`config.mk`:
```
export PLATFORM = ihp-sg13g2
export DESIGN_NAME = dmem_arbiter
export DESIGN_NICKNAME = d
export VERILOG_FILES = /design/src/rtl/dmem_arb_pkg.sv /design/src/rtl/dmem_arbiter.sv
export SDC_FILE = /design/constraint.sdc
export NUM_CORES = 1
export LEC_CHECK = 0
export BUFFER_PORTS_ARGS = -buffer_cell sg13g2_buf_2
export CORE_MARGIN = 20
export CORE_UTILIZATION = 36
export DETAILED_ROUTE_END_ITERATION = 6
export PLACE_DENSITY = 0.93
export SYNTH_ARGS = -nofsm -noshare
export SYNTH_HDL_FRONTEND = slang
export SYNTH_SLANG_ARGS = --single-unit
```
`constraint.sdc`:
```
create_clock -name clk -period 1 [get_ports clk]
set_clock_uncertainty 0.05 [all_clocks]
set_input_delay 0 -clock clk [delete_from_list [all_inputs] [get_ports clk]]
set_output_delay 0 -clock clk [all_outputs]
set_load 0.03 [all_outputs]
```
`src/rtl/dmem_arb_pkg.sv`:
```
// Shared types and constants for the data-memory arbiter between the
// Memory stage (CPU port) and the DMA/loader port.
package dmem_arb_pkg;

   typedef enum logic {
      CPU_OWN = 1'b0,
      DMA_OWN = 1'b1
   } arb_state_t;

   // DataMemory ADTP encoding for a full-word access; DMA is always word-sized.
   localparam logic ADTP_WORD = 1'b1;

endpackage

```
`src/rtl/dmem_arbiter.sv`:
```
// Single-port DataMemory arbiter: CPU has priority, DMA gets locked bursts
// bounded by MAX_BURST, and a starvation counter bounds how long DMA waits.
module dmem_arbiter
   import dmem_arb_pkg::*;
#(
   parameter int D_WIDTH      = 32,
   parameter int STARVE_LIMIT = 8,
   parameter int MAX_BURST    = 16
) (
   input  logic               clk,
   input  logic               rst_n,
   input  logic               cpu_req,
   input  logic               cpu_we,
   input  logic               cpu_atype,
   input  logic [D_WIDTH-1:0] cpu_addr,
   input  logic [D_WIDTH-1:0] cpu_wdata,
   output logic [D_WIDTH-1:0] cpu_rdata,
   output logic               stall_m,
   input  logic               dma_req,
   input  logic               dma_we,
   input  logic [D_WIDTH-1:0] dma_addr,
   input  logic [D_WIDTH-1:0] dma_wdata,
   input  logic               dma_last,
   output logic               dma_gnt,
   output logic [D_WIDTH-1:0] dma_rdata,
   output logic               dma_rvalid,
   output logic               mem_we,
   output logic               mem_atype,
   output logic [D_WIDTH-1:0] mem_addr,
   output logic [D_WIDTH-1:0] mem_wdata,
   input  logic [D_WIDTH-1:0] mem_rdata
);

   localparam int SW = $clog2(STARVE_LIMIT + 1);
   localparam int BW = (MAX_BURST > 1) ? $clog2(MAX_BURST) : 1;
   localparam logic [SW-1:0] STARVE_MAX = SW'(STARVE_LIMIT);
   localparam logic [BW-1:0] BEAT_MAX   = BW'(MAX_BURST - 1);

   arb_state_t    state_r;
   arb_state_t    state_nxt_s;
   logic [SW-1:0] starve_cnt_r;
   logic [BW-1:0] beat_cnt_r;
   logic          dma_exit_s;

   // Ownership state plus starvation and burst-length counters.
   always_ff @(posedge clk or negedge rst_n) begin
      if (!rst_n) begin
         state_r      <= CPU_OWN;
         starve_cnt_r <= {SW{1'b0}};
         beat_cnt_r   <= {BW{1'b0}};
      end else begin
         state_r <= state_nxt_s;
         case (state_r)
            CPU_OWN: begin
               beat_cnt_r <= {BW{1'b0}};
               if (state_nxt_s == DMA_OWN) begin
                  starve_cnt_r <= {SW{1'b0}};
               end else if (cpu_req && dma_req && (starve_cnt_r != STARVE_MAX)) begin
                  starve_cnt_r <= starve_cnt_r + SW'(1);
               end else begin
                  starve_cnt_r <= starve_cnt_r;
               end
            end
            DMA_OWN: begin
               starve_cnt_r <= {SW{1'b0}};
               // Staying in DMA_OWN implies a beat was accepted this cycle.
               if (dma_exit_s) begin
                  beat_cnt_r <= {BW{1'b0}};
               end else begin
                  beat_cnt_r <= beat_cnt_r + BW'(1);
               end
            end
            default: begin
               starve_cnt_r <= {SW{1'b0}};
               beat_cnt_r   <= {BW{1'b0}};
            end
         endcase
      end
   end

   // Next-state decision, memory mux and handshake; all outputs forced low in reset.
   always_comb begin
      state_nxt_s = state_r;
      dma_exit_s  = 1'b0;
      cpu_rdata   = {D_WIDTH{1'b0}};
      stall_m     = 1'b0;
      dma_gnt     = 1'b0;
      dma_rdata   = {D_WIDTH{1'b0}};
      dma_rvalid  = 1'b0;
      mem_we      = 1'b0;
      mem_atype   = 1'b0;
      mem_addr    = {D_WIDTH{1'b0}};
      mem_wdata   = {D_WIDTH{1'b0}};
      case (state_r)
         CPU_OWN: begin
            if (dma_req && (!cpu_req || (starve_cnt_r == STARVE_MAX))) begin
               state_nxt_s = DMA_OWN;
            end else begin
               state_nxt_s = CPU_OWN;
            end
            if (rst_n) begin
               mem_we    = cpu_req & cpu_we;
               mem_atype = cpu_atype;
               mem_addr  = cpu_addr;
               mem_wdata = cpu_wdata;
               cpu_rdata = mem_rdata;
            end else begin
               mem_we = 1'b0;
            end
         end
         DMA_OWN: begin
            if (!dma_req || dma_last || (beat_cnt_r == BEAT_MAX)) begin
               state_nxt_s = CPU_OWN;
               dma_exit_s  = 1'b1;
            end else begin
               state_nxt_s = DMA_OWN;
            end
            if (rst_n) begin
               mem_we     = dma_req & dma_we;
               mem_atype  = ADTP_WORD;
               mem_addr   = dma_addr;
               mem_wdata  = dma_wdata;
               dma_gnt    = dma_req;
               dma_rvalid = dma_req & ~dma_we;
               dma_rdata  = mem_rdata;
               stall_m    = cpu_req;
            end else begin
               mem_we = 1'b0;
            end
         end
         default: begin
            state_nxt_s = CPU_OWN;
         end
      endcase
   end

endmodule
```
==> results_dict.tcl, run 1 <==
set metrics [dict create \
    grt_max_degree 9 \
    metal3_length_um 7680 \
    first_pass_iters 4 \
    p_per_area_nw_per_um2 315 \
    layoutNonFillerInstCount 605 \
    worst_slack_ns -0.0616 \
    syn-num-nets 445 \
    worst_pin_slew_ns 0.163 \
    status "finished with violations" \
    ys.warnings.count 1 \
    yosys_register_bits 9 \
    antenna_found_initial 0 \
    cp_data_required_time_ns 0.95 \
    port_buffers 300 \
    tritoncts "done" \
    tap_cells 0 \
    coreArea_sq_um 9910 \
    antenna_left 0 \
    h-tree-depth 1 \
    postPlaceCellArea_sq_um 6380 \
    drv_slew 0 \
    finalCritPeriodShare_pct 106 \
    yosysTopAreaCellShare_pct 33.0 \
    critPathKind "flip-flop to output pin" \
    routed_wl_um 20000 \
    num_vias 3287 \
    max_stage_delay_ns 0.22 \
    die-area_sq_um 19900 \
    ir_drop_mv 14.8 \
    start_util_pct 37.2 \
    io_pins 301 \
    drive_gt1_share_pct 56.4 \
    reg2reg_slack_ns 0.14 \
    diodes 0 \
    drtIter0Drc 274 \
    cap_viol_max_count 0 \
    clkTransAtPathRegs_ns 0.04 \
    die_h_um 141 \
    cp_slowest_cell "dfrbpq_2" \
    finalHoldViolations 0 \
    start_kind "flip-flop" \
    yosysMostFrequentCell "and2_1" \
    area_growth_pct 104 \
    grtUsageTotal_pct 11.4 \
    finalPower_mw 2.37 \
    violations "setup timing" \
    max-slew-margin-rel_pct 93.5 \
    metal2Wirelength_um 11300 \
    syn_area_sq_um 3690 \
    synth_common_cells "134 x and2_1, 64 x mux2_1, 15 x buf_8" \
    wire_per_inst_um 33.1 \
    gp_congestion 0.640 \
    synthTopCellsByArea "and2_1 33%, mux2_1 31%, dfrbpq_1 12%" \
    max_freq_mhz 942 \
    path_cells "buf_8 -> buf_16 -> buf_16 -> mux2_1 -> and2_1 -> buf_8" \
    nNetsFinal 774 \
    critPathLaunch "state_r" \
    whs_ns 0.0194 \
    root_buffer "buf_4" \
    numCtsBuffers 3 \
    grt_pass1_vias 2910 \
    drc_errors 0 \
    crit_arrival_ns 1.01 \
    synthFlopType "dfrbpq_1" \
    clkLatencyLatePin_ns 0.16 \
    grt_overflow 0 \
    dp_cells 590 \
    dr_wl_metal4_um 990 \
    via_per_inst 5.43 \
    hpwlAfterDp_um 15800 \
    cpLargestDelayFamily "buffers and inverters" \
    avgSynthCellArea_sq_um 13.3 \
    r2r_start "state_r" \
    crit_buf_inv 4 \
    drv_fanout 0 \
    hp-class "primary input to flip-flop" \
    die_w_um 141 \
    crit_fanout 8 \
    rsz0062_at_grt "yes" \
    syn_inst 277 \
    endpoint_kind "output pin" \
    setup_viol 32 \
    hold_start "dma_last" \
    postLayoutCellArea_sq_um 7540 \
    grt_pass1_wl_um 24400 \
    seq_area_frac_synth_pct 12.0 \
    yosys.area.top_type "and2_1" \
    leakage_nw 249 \
    clkSinkCount 9 \
    dp_slack_ns -0.0801 \
    num_rows 26 \
    synthDistinctLibCells 24 \
    clock_path_buffers 2 \
    period_needed_ns 1.06 \
]
final timing paths:
| check | cells after the start | endpoint |
|---|---|---|
| worst max-delay path | 6 | mem_addr[4] |
| max in group asynchronous | 3 | beat_cnt_r[3] |
| worst min-delay path | 4 | beat_cnt_r[0] |
| min in group asynchronous | 2 | state_r |
| worst max register to register | 4 | starve_cnt_r[3] |
| worst min register to register | 1 | beat_cnt_r[0] |
cells in the final DEF (no fill, tap or decap):
cell type | Yosys | final
or3_1 | 1 | 1
nor2b_1 | 3 | 2
buf_16 | 0 | 6
a21o_1 | 2 | 2
buf_4 | 0 | 52
nand3_1 | 3 | 3
a221oi_1 | 1 | 1
buf_1 | 2 | 19
o21ai_1 | 3 | 3
nor2_1 | 6 | 6
xor2_1 | 1 | 1
nand2b_1 | 2 | 2
nand4_1 | 1 | 1
mux2_1 | 64 | 64
dfrbpq_1 | 9 | 8
and2_2 | 0 | 6
a22oi_1 | 2 | 2
and2_1 | 134 | 128
dfrbpq_2 | 0 | 1
nor2b_2 | 2 | 3
buf_8 | 15 | 42
a21oi_1 | 2 | 2
xnor2_1 | 2 | 2
nand2_1 | 7 | 7
buf_2 | 6 | 231
inv_1 | 5 | 6
nand3b_1 | 2 | 2
or4_1 | 2 | 2
logic make-up (layout without fill, tap and decap cells):
| group | Yosys count | count (layout) | share of synthesized area, % |
|---|---|---|---|
| buffers and inverters | 28 | 356 | 12.2 |
| AOI/OAI and AO/OA | 10 | 10 | 2.90 |
| xor gates and xnor gates | 3 | 3 | 1.18 |
| and+or+nand+nor | 163 | 163 | 40.3 |
| muxes | 64 | 64 | 31.5 |
| DFF | 9 | 9 | 12.0 |
registers in the layout, summed over array words and instances (netlist names):
register / flops
beat_cnt_r: 4
state_r: 1
starve_cnt_r: 4
layout make-up:
class | count | area (sq um)
multi-input combinational | 240 | 2810
timing repair buffer | 347 | 4210
inverter | 5 | 27.2
fill | 419 | 2370
clock inverter | 1 | 5.44
clock buffer | 3 | 43.5
sequential | 9 | 443
tightest hold or removal path, stage by stage:
cell and delay, ns:
buf_2 0.05, inv_1 0.04, nand2_1 0.07, nor2_1 0.04
layer usage:
layer	share of wire [%]	vias up	track usage, %
Metal1	-	1560	-
Metal3	38	168	15.5
Metal4	5.0	2	0.356
Metal5	0.0050	-	0
Metal2	57	1557	31.9
stage by stage:
step	utilization [%]	TNS [ns]
after floorplan	-	0
after global placement	64.4	-0.298
after detailed placement	64.4	-0.476
after CTS	69.0	-1.17
after global routing	76.1	-3.12
final	76.1	-0.621
where the power goes:
group | total (mW) | internal, mW | switching (mW)
logic | 1.66 | 0.920 | 0.745
registers | 0.520 | 0.505 | 0.0150
clock network | 0.188 | 0.113 | 0.0755
repair_timing:
item	in CTS	in global routing
setup endpoints to repair	120	113
hold endpoints to repair	0	0
hold buffers	0	0
pin swaps	1	12
setup buffers	9	3
gates resized for setup	57	96
(Power assumes the default switching activity.)
==> run 2: changes to the inputs <==
Settings changed: PLACE_DENSITY 0.93 to 0.82.
==> run 2 against run 1 <==
The run still ends with setup timing unresolved. First-iteration DRC count down 12%. Largest cell class unchanged. Power shrank 0.32%. Final area up 0.43%. Hold slack got worse by 0.0053 ns. Setup slack improved by 0.031 ns. Sequential share of layout area is essentially flat. Die area unchanged. Global-route usage decreased by 0.10 points. Via count down 1.9%. Critical path type unchanged.
==> results_dict.tcl, run 2 (synthesis results as in run 1) <==
set metrics [dict create \
    status "finished with violations" \
    violations "setup timing" \
    crit_arrival_ns 0.98 \
    wire_per_inst_um 32.7 \
    io_pins 301 \
    num_rows 26 \
    hp-class "primary input to flip-flop" \
    drc_errors 0 \
    rsz0062_at_grt "yes" \
    r2r_start "state_r" \
    drtIter0Drc 241 \
    crit_fanout 8 \
    regArea_sq_um 443 \
    antenna_found_initial 0 \
    layoutNonFillerInstCount 606 \
    drv_slew 0 \
    ir_drop_mv 3.42 \
    endpoint_kind "output pin" \
    drv_fanout 0 \
    die_h_um 141 \
    period_needed_ns 1.03 \
    tritoncts "done" \
    critPathLaunch "state_r" \
    num_vias 3223 \
    antenna_left 0 \
    via_per_inst 5.32 \
    gp_congestion 0.633 \
    die-area_sq_um 19900 \
    reg_top3 "beat_cnt_r x4, starve_cnt_r x4, state_r x1" \
    area_growth_pct 105 \
    cap_viol_max_count 0 \
    hpwlAfterDp_um 16100 \
    port_buffers 300 \
    leakage_nw 244 \
    root_buffer "buf_4" \
    p_per_area_nw_per_um2 312 \
    start_kind "flip-flop" \
    layout_commonest_cell "buf_2" \
    clkTransAtPathRegs_ns 0.04 \
    first_pass_iters 4 \
    finalHoldViolations 0 \
    max_freq_mhz 971 \
    nNetsFinal 775 \
    clkSinkCount 9 \
    cp_data_required_time_ns 0.95 \
    clkLatencyLatePin_ns 0.16 \
    worst_slack_ns -0.0304 \
    fillers 433 \
    mostFrequentLayoutCells "223 x buf_2, 128 x and2_1, 64 x mux2_1" \
    finalCritPeriodShare_pct 103 \
    h-tree-depth 1 \
    multi_input_area_sq_um 2810 \
    diodes 0 \
    clock_path_buffers 2 \
    fin_util_pct 76.4 \
    coreArea_sq_um 9910 \
    numCtsBuffers 3 \
    cts_hold_buffers 0 \
    dp_cells 596 \
    hold_start "dma_last" \
    grt_pass1_wl_um 24300 \
    drive_gt1_share_pct 56.3 \
    worst_pin_slew_ns 0.189 \
    start_util_pct 37.2 \
    tap_cells 0 \
    setup_viol 18 \
    grtUsageTotal_pct 11.3 \
    routed_wl_um 19800 \
    grt_pass1_vias 2984 \
    max-slew-margin-rel_pct 92.5 \
    grt_max_degree 9 \
    grt_overflow 0 \
    die_w_um 141 \
    critPathKind "flip-flop to output pin" \
]
run 2: cell types whose count changed in the layout (fill, tap and decap cells not counted):
cell / change
buf_4: +10
buf_1: +1
buf_2: -8
buf_8: -2
run 2: through the flow:
stage               cell area, sq um  power (mW)  hold WS (ns)  setup slack, ns  setup TNS (ns)
floorplan                       3690        1.34        0.0270            0.109               0
global placement                6390        1.82         0.148           0.0842               0
detailed placement              6390        1.85         0.159           0.0353               0
CTS                             6690        2.12        0.0140          -0.0422          -0.751
global route                    7570        2.45        0.0264          -0.0730           -3.03
finish                          7570        2.37        0.0140          -0.0304          -0.193
run 2: per-layer routing:
metal / GRT usage [%] / up-vias / routed length (um)
Metal1: - / 1574 / -
Metal2: 29.9 / 1548 / 11000
Metal3: 16.6 / 101 / 8100
Metal4: 0.427 / 0 / 740
Metal5: 0 / - / 0
run 2: worst max-delay path, stage by stage (launching register included):
cell and delay (ns):
dfrbpq_2 0.22, buf_8 0.10, buf_4 0.12, mux2_1 0.18, and2_1 0.09, buf_2 0.11
run 2: path summary, 6_finish.rpt:
kind | end | slack, ns | cells past startpoint
setup / recovery | mem_addr[30] | -0.03 | 5
hold / removal | beat_cnt_r[0] | 0.01 | 4
setup reg to reg | beat_cnt_r[2] | 0.18 | 4
hold reg to reg | beat_cnt_r[0] | 0.24 | 1
max in group asynchronous | starve_cnt_r[2] | 0.45 | 3
min in group asynchronous | state_r | 0.34 | 3
run 2: where the power goes:
group	internal, mW	switching, mW
Clock	0.113	0.0751
Combinational	0.914	0.743
Sequential	0.505	0.0154
run 2: cell type report:
class                      count  area share, %
clock inverter                 1         0.0719
clock buffer                   3          0.575
inverter                       5          0.359
sequential                     9           5.85
multi-input combinational    240           37.1
timing repair buffer         348           56.0
run 2: what timing repair did:
action                     CTS  global route
gates resized for setup     37           118
setup endpoints to repair  123           102
setup buffers                3             3
pin swaps                    0            10
cloned                       0             0
==> run 3: changes to the inputs <==
Settings changed: ABC_AREA set to 1, CORE_UTILIZATION 36 to 33, PLACE_DENSITY 0.82 to 0.8, SKIP_LAST_GASP set to 1.
==> run 3 against run 2 <==
The flow still finishes with violations (setup timing). Critical path type unchanged. Critical endpoint is now mem_wdata[3]. Final area grew 2.1%. Synthesized cell count rose by 35%. Die area fell by 3.3%. Highest routed layer unchanged. Power decreased by 3.3%. Register-to-register slack worse by 0.15 ns.
==> results_dict.tcl, run 3 <==
set metrics [dict create \
    grtUsageTotal_pct 11.7 \
    grt_pass1_vias 3133 \
    drc_errors 0 \
    clock_path_buffers 2 \
    critPathKind "flip-flop to output pin" \
    cpLargestDelayFamily "buffers and inverters" \
    yosys_register_bits 9 \
    hold_start "dma_last" \
    leakage_nw 206 \
    p_switching_mw 0.935 \
    finalCritPeriodShare_pct 112 \
    ys.warnings.count 1 \
    holdPathStages 4 \
    antenna_left 0 \
    max_stage_delay_ns 0.21 \
    finalHoldViolations 0 \
    p_clk_share_pct 8.9 \
    grt_max_degree 9 \
    die-area_sq_um 19300 \
    synth_common_cells "107 x inv_1, 77 x nor2_1, 75 x nand2_1" \
    p_per_area_nw_per_um2 296 \
    drive_gt1_share_pct 59.1 \
    port_buffers 300 \
    setup_viol 86 \
    worst_pin_slew_ns 0.246 \
    layout_commonest_cell "buf_2" \
    grt_pass1_wl_um 24600 \
    max_freq_mhz 895 \
    r2r.worst_path.cells 6 \
    start_util_pct 34.7 \
    reg_top3 "beat_cnt_r x4, starve_cnt_r x4, state_r x1" \
    p_int_mw 1.35 \
    violations "setup timing" \
    synthDistinctLibCells 21 \
    ir_drop_mv 4.56 \
    numCtsBuffers 3 \
    dp_slack_ns -0.0940 \
    yosys.area.top_type "o21ai_1" \
    syn_area_sq_um 3230 \
    max-slew-margin-rel_pct 90.2 \
    crit_buf_inv 5 \
    clkSinkCount 9 \
    avgSynthCellArea_sq_um 8.65 \
    endpoint_kind "output pin" \
    coreArea_sq_um 9300 \
    r2r-end "beat_cnt_r[3]" \
    diodes 0 \
    comb_power_share_pct 68.7 \
    gp_congestion 0.654 \
    h-tree-depth 1 \
    crit_fanout 8 \
    start_kind "flip-flop" \
    drv_fanout 0 \
    root_buffer "buf_4" \
    wire_per_inst_um 29.0 \
    antenna_found_initial 0 \
    num_vias 3735 \
    min_to "beat_cnt_r[2]" \
    area_growth_pct 140 \
    via_per_inst 5.20 \
    crit_arrival_ns 1.07 \
    tap_cells 0 \
    die_w_um 139 \
    drv_slew 0 \
    status "finished with violations" \
    swShare_pct 40.9 \
    num_rows 25 \
    r2r_start "state_r" \
    yosysMostFrequentCell "inv_1" \
    syn_inst 373 \
    routed_wl_um 20800 \
    nNetsFinal 887 \
    fin_setup_tns_ns -2.62 \
    cap_viol_max_count 0 \
    postPlaceCellArea_sq_um 6090 \
    synthFlopType "dfrbpq_1" \
    worst_slack_ns -0.117 \
    path_depth 7 \
    synthTopCellsByArea "o21ai_1 18%, inv_1 18%, nor2_1 17%" \
    drtIter0Drc 361 \
    die_h_um 139 \
    cp_slowest_cell "dfrbpq_2" \
    mostFrequentLayoutCells "276 x buf_2, 106 x inv_1, 65 x o21ai_1" \
    first_pass_iters 4 \
    syn-num-nets 541 \
    path_cells "nand2_2 -> buf_8 -> buf_16 -> buf_16 -> buf_8 -> o21ai_1 -> buf_2" \
    clkTransAtPathRegs_ns 0.04 \
    clkLatencyLatePin_ns 0.17 \
    hpwlAfterDp_um 15700 \
    io_pins 301 \
    cp_data_required_time_ns 0.95 \
    whs_ns 0.0294 \
    grt_overflow 0 \
    period_needed_ns 1.12 \
    seq_area_frac_synth_pct 13.7 \
    fillers 342 \
    reg2reg_slack_ns 0.03 \
    power_frac_seq_pct 22.4 \
    rsz0062_at_grt "yes" \
    tritoncts "done" \
    postLayoutCellArea_sq_um 7730 \
    hp-class "primary input to flip-flop" \
    yosysTopAreaCellShare_pct 18.3 \
]
[run 3: changes by cell type in the layout (fill, tap and decap cells not counted), moves of 38 or more]
cell | before | now
mux2_1 | 64 | 0
inv_1 | 6 | 106
nor2_1 | 6 | 45
buf_4 | 62 | 16
buf_2 | 223 | 276
o21ai_1 | 3 | 65
nand2_1 | 7 | 45
and2_1 | 128 | 0
[run 3: how the worst max path moves through the flow]
stage / slack, ns / endpoint / start
global route: -0.17 / mem_wdata[3] / state_r
detailed placement: -0.09 / dma_rdata[1] / state_r
CTS: -0.05 / mem_addr[29] / state_r
global placement: 0.07 / cpu_rdata[13] / state_r
finish: -0.12 / mem_wdata[3] / state_r
floorplan: 0.13 / mem_we / state_r
[run 3: worst min-delay path: cells and delay by family]
| kind | cells | cell delay (ns) |
|---|---|---|
| buffers and inverters | 2 | 0.13 |
| AND/OR/NAND/NOR | 2 | 0.10 |
[run 3: layer usage]
layer   global-route usage, %  wire [um]  up-vias
Metal5                      0          0        -
Metal4                      0       1180        0
Metal3                   18.6       9030      185
Metal2                   29.7      10600     1774
Metal1                      -          -     1776
[run 3: layout make-up]
class                   instances  area (sq um)  share of cell area [%]
repair buffers                362          4510                    58.3
multi-input cells             235          2130                    27.5
inverters                     108           604                    7.82
flip-flops and latches          9           443                    5.73
clock buffers                   3          43.5                   0.564
clock inverters                 1          5.44                  0.0704
[run 3: through the flow]
stage	util, %	total power [mW]	instances
2_1_floorplan	-	1.15	373
3_3_place_gp	65.4	1.67	700
3_5_place_dp	65.5	1.70	702
4_1_cts	70.7	1.99	711
5_1_grt	83.1	2.38	718
6_report	83.1	2.29	718
[run 3: cells by family (layout without fill, tap and decap cells)]
| group | count (synthesis) | count (layout) | share of synthesized area (%) |
|---|---|---|---|
| flip-flops | 9 | 9 | 13.7 |
| buffers and inverters | 129 | 474 | 27.8 |
| XOR/XNOR | 1 | 1 | 0.450 |
| AO/OA/AOI/OAI | 67 | 67 | 19.0 |
| AND/OR/NAND/NOR | 167 | 167 | 39.0 |
[run 3: power groups by stage]
stage	combinational [mW]	sequential [mW]	clock, mW
4_1_cts	1.27	0.511	0.204
3_3_place_gp	1.16	0.515	0
5_1_grt	1.65	0.514	0.220
6_report	1.57	0.513	0.203
2_1_floorplan	0.632	0.515	0
3_5_place_dp	1.18	0.516	0
[run 3: timing repair]
| action | CTS | global route |
|---|---|---|
| setup endpoints to repair | 129 | 131 |
| pin swaps | 4 | 16 |
| hold buffers | 1 | 0 |
| setup buffers | 4 | 9 |
| hold endpoints to repair | 1 | 0 |
| resized for setup | 61 | 155 |
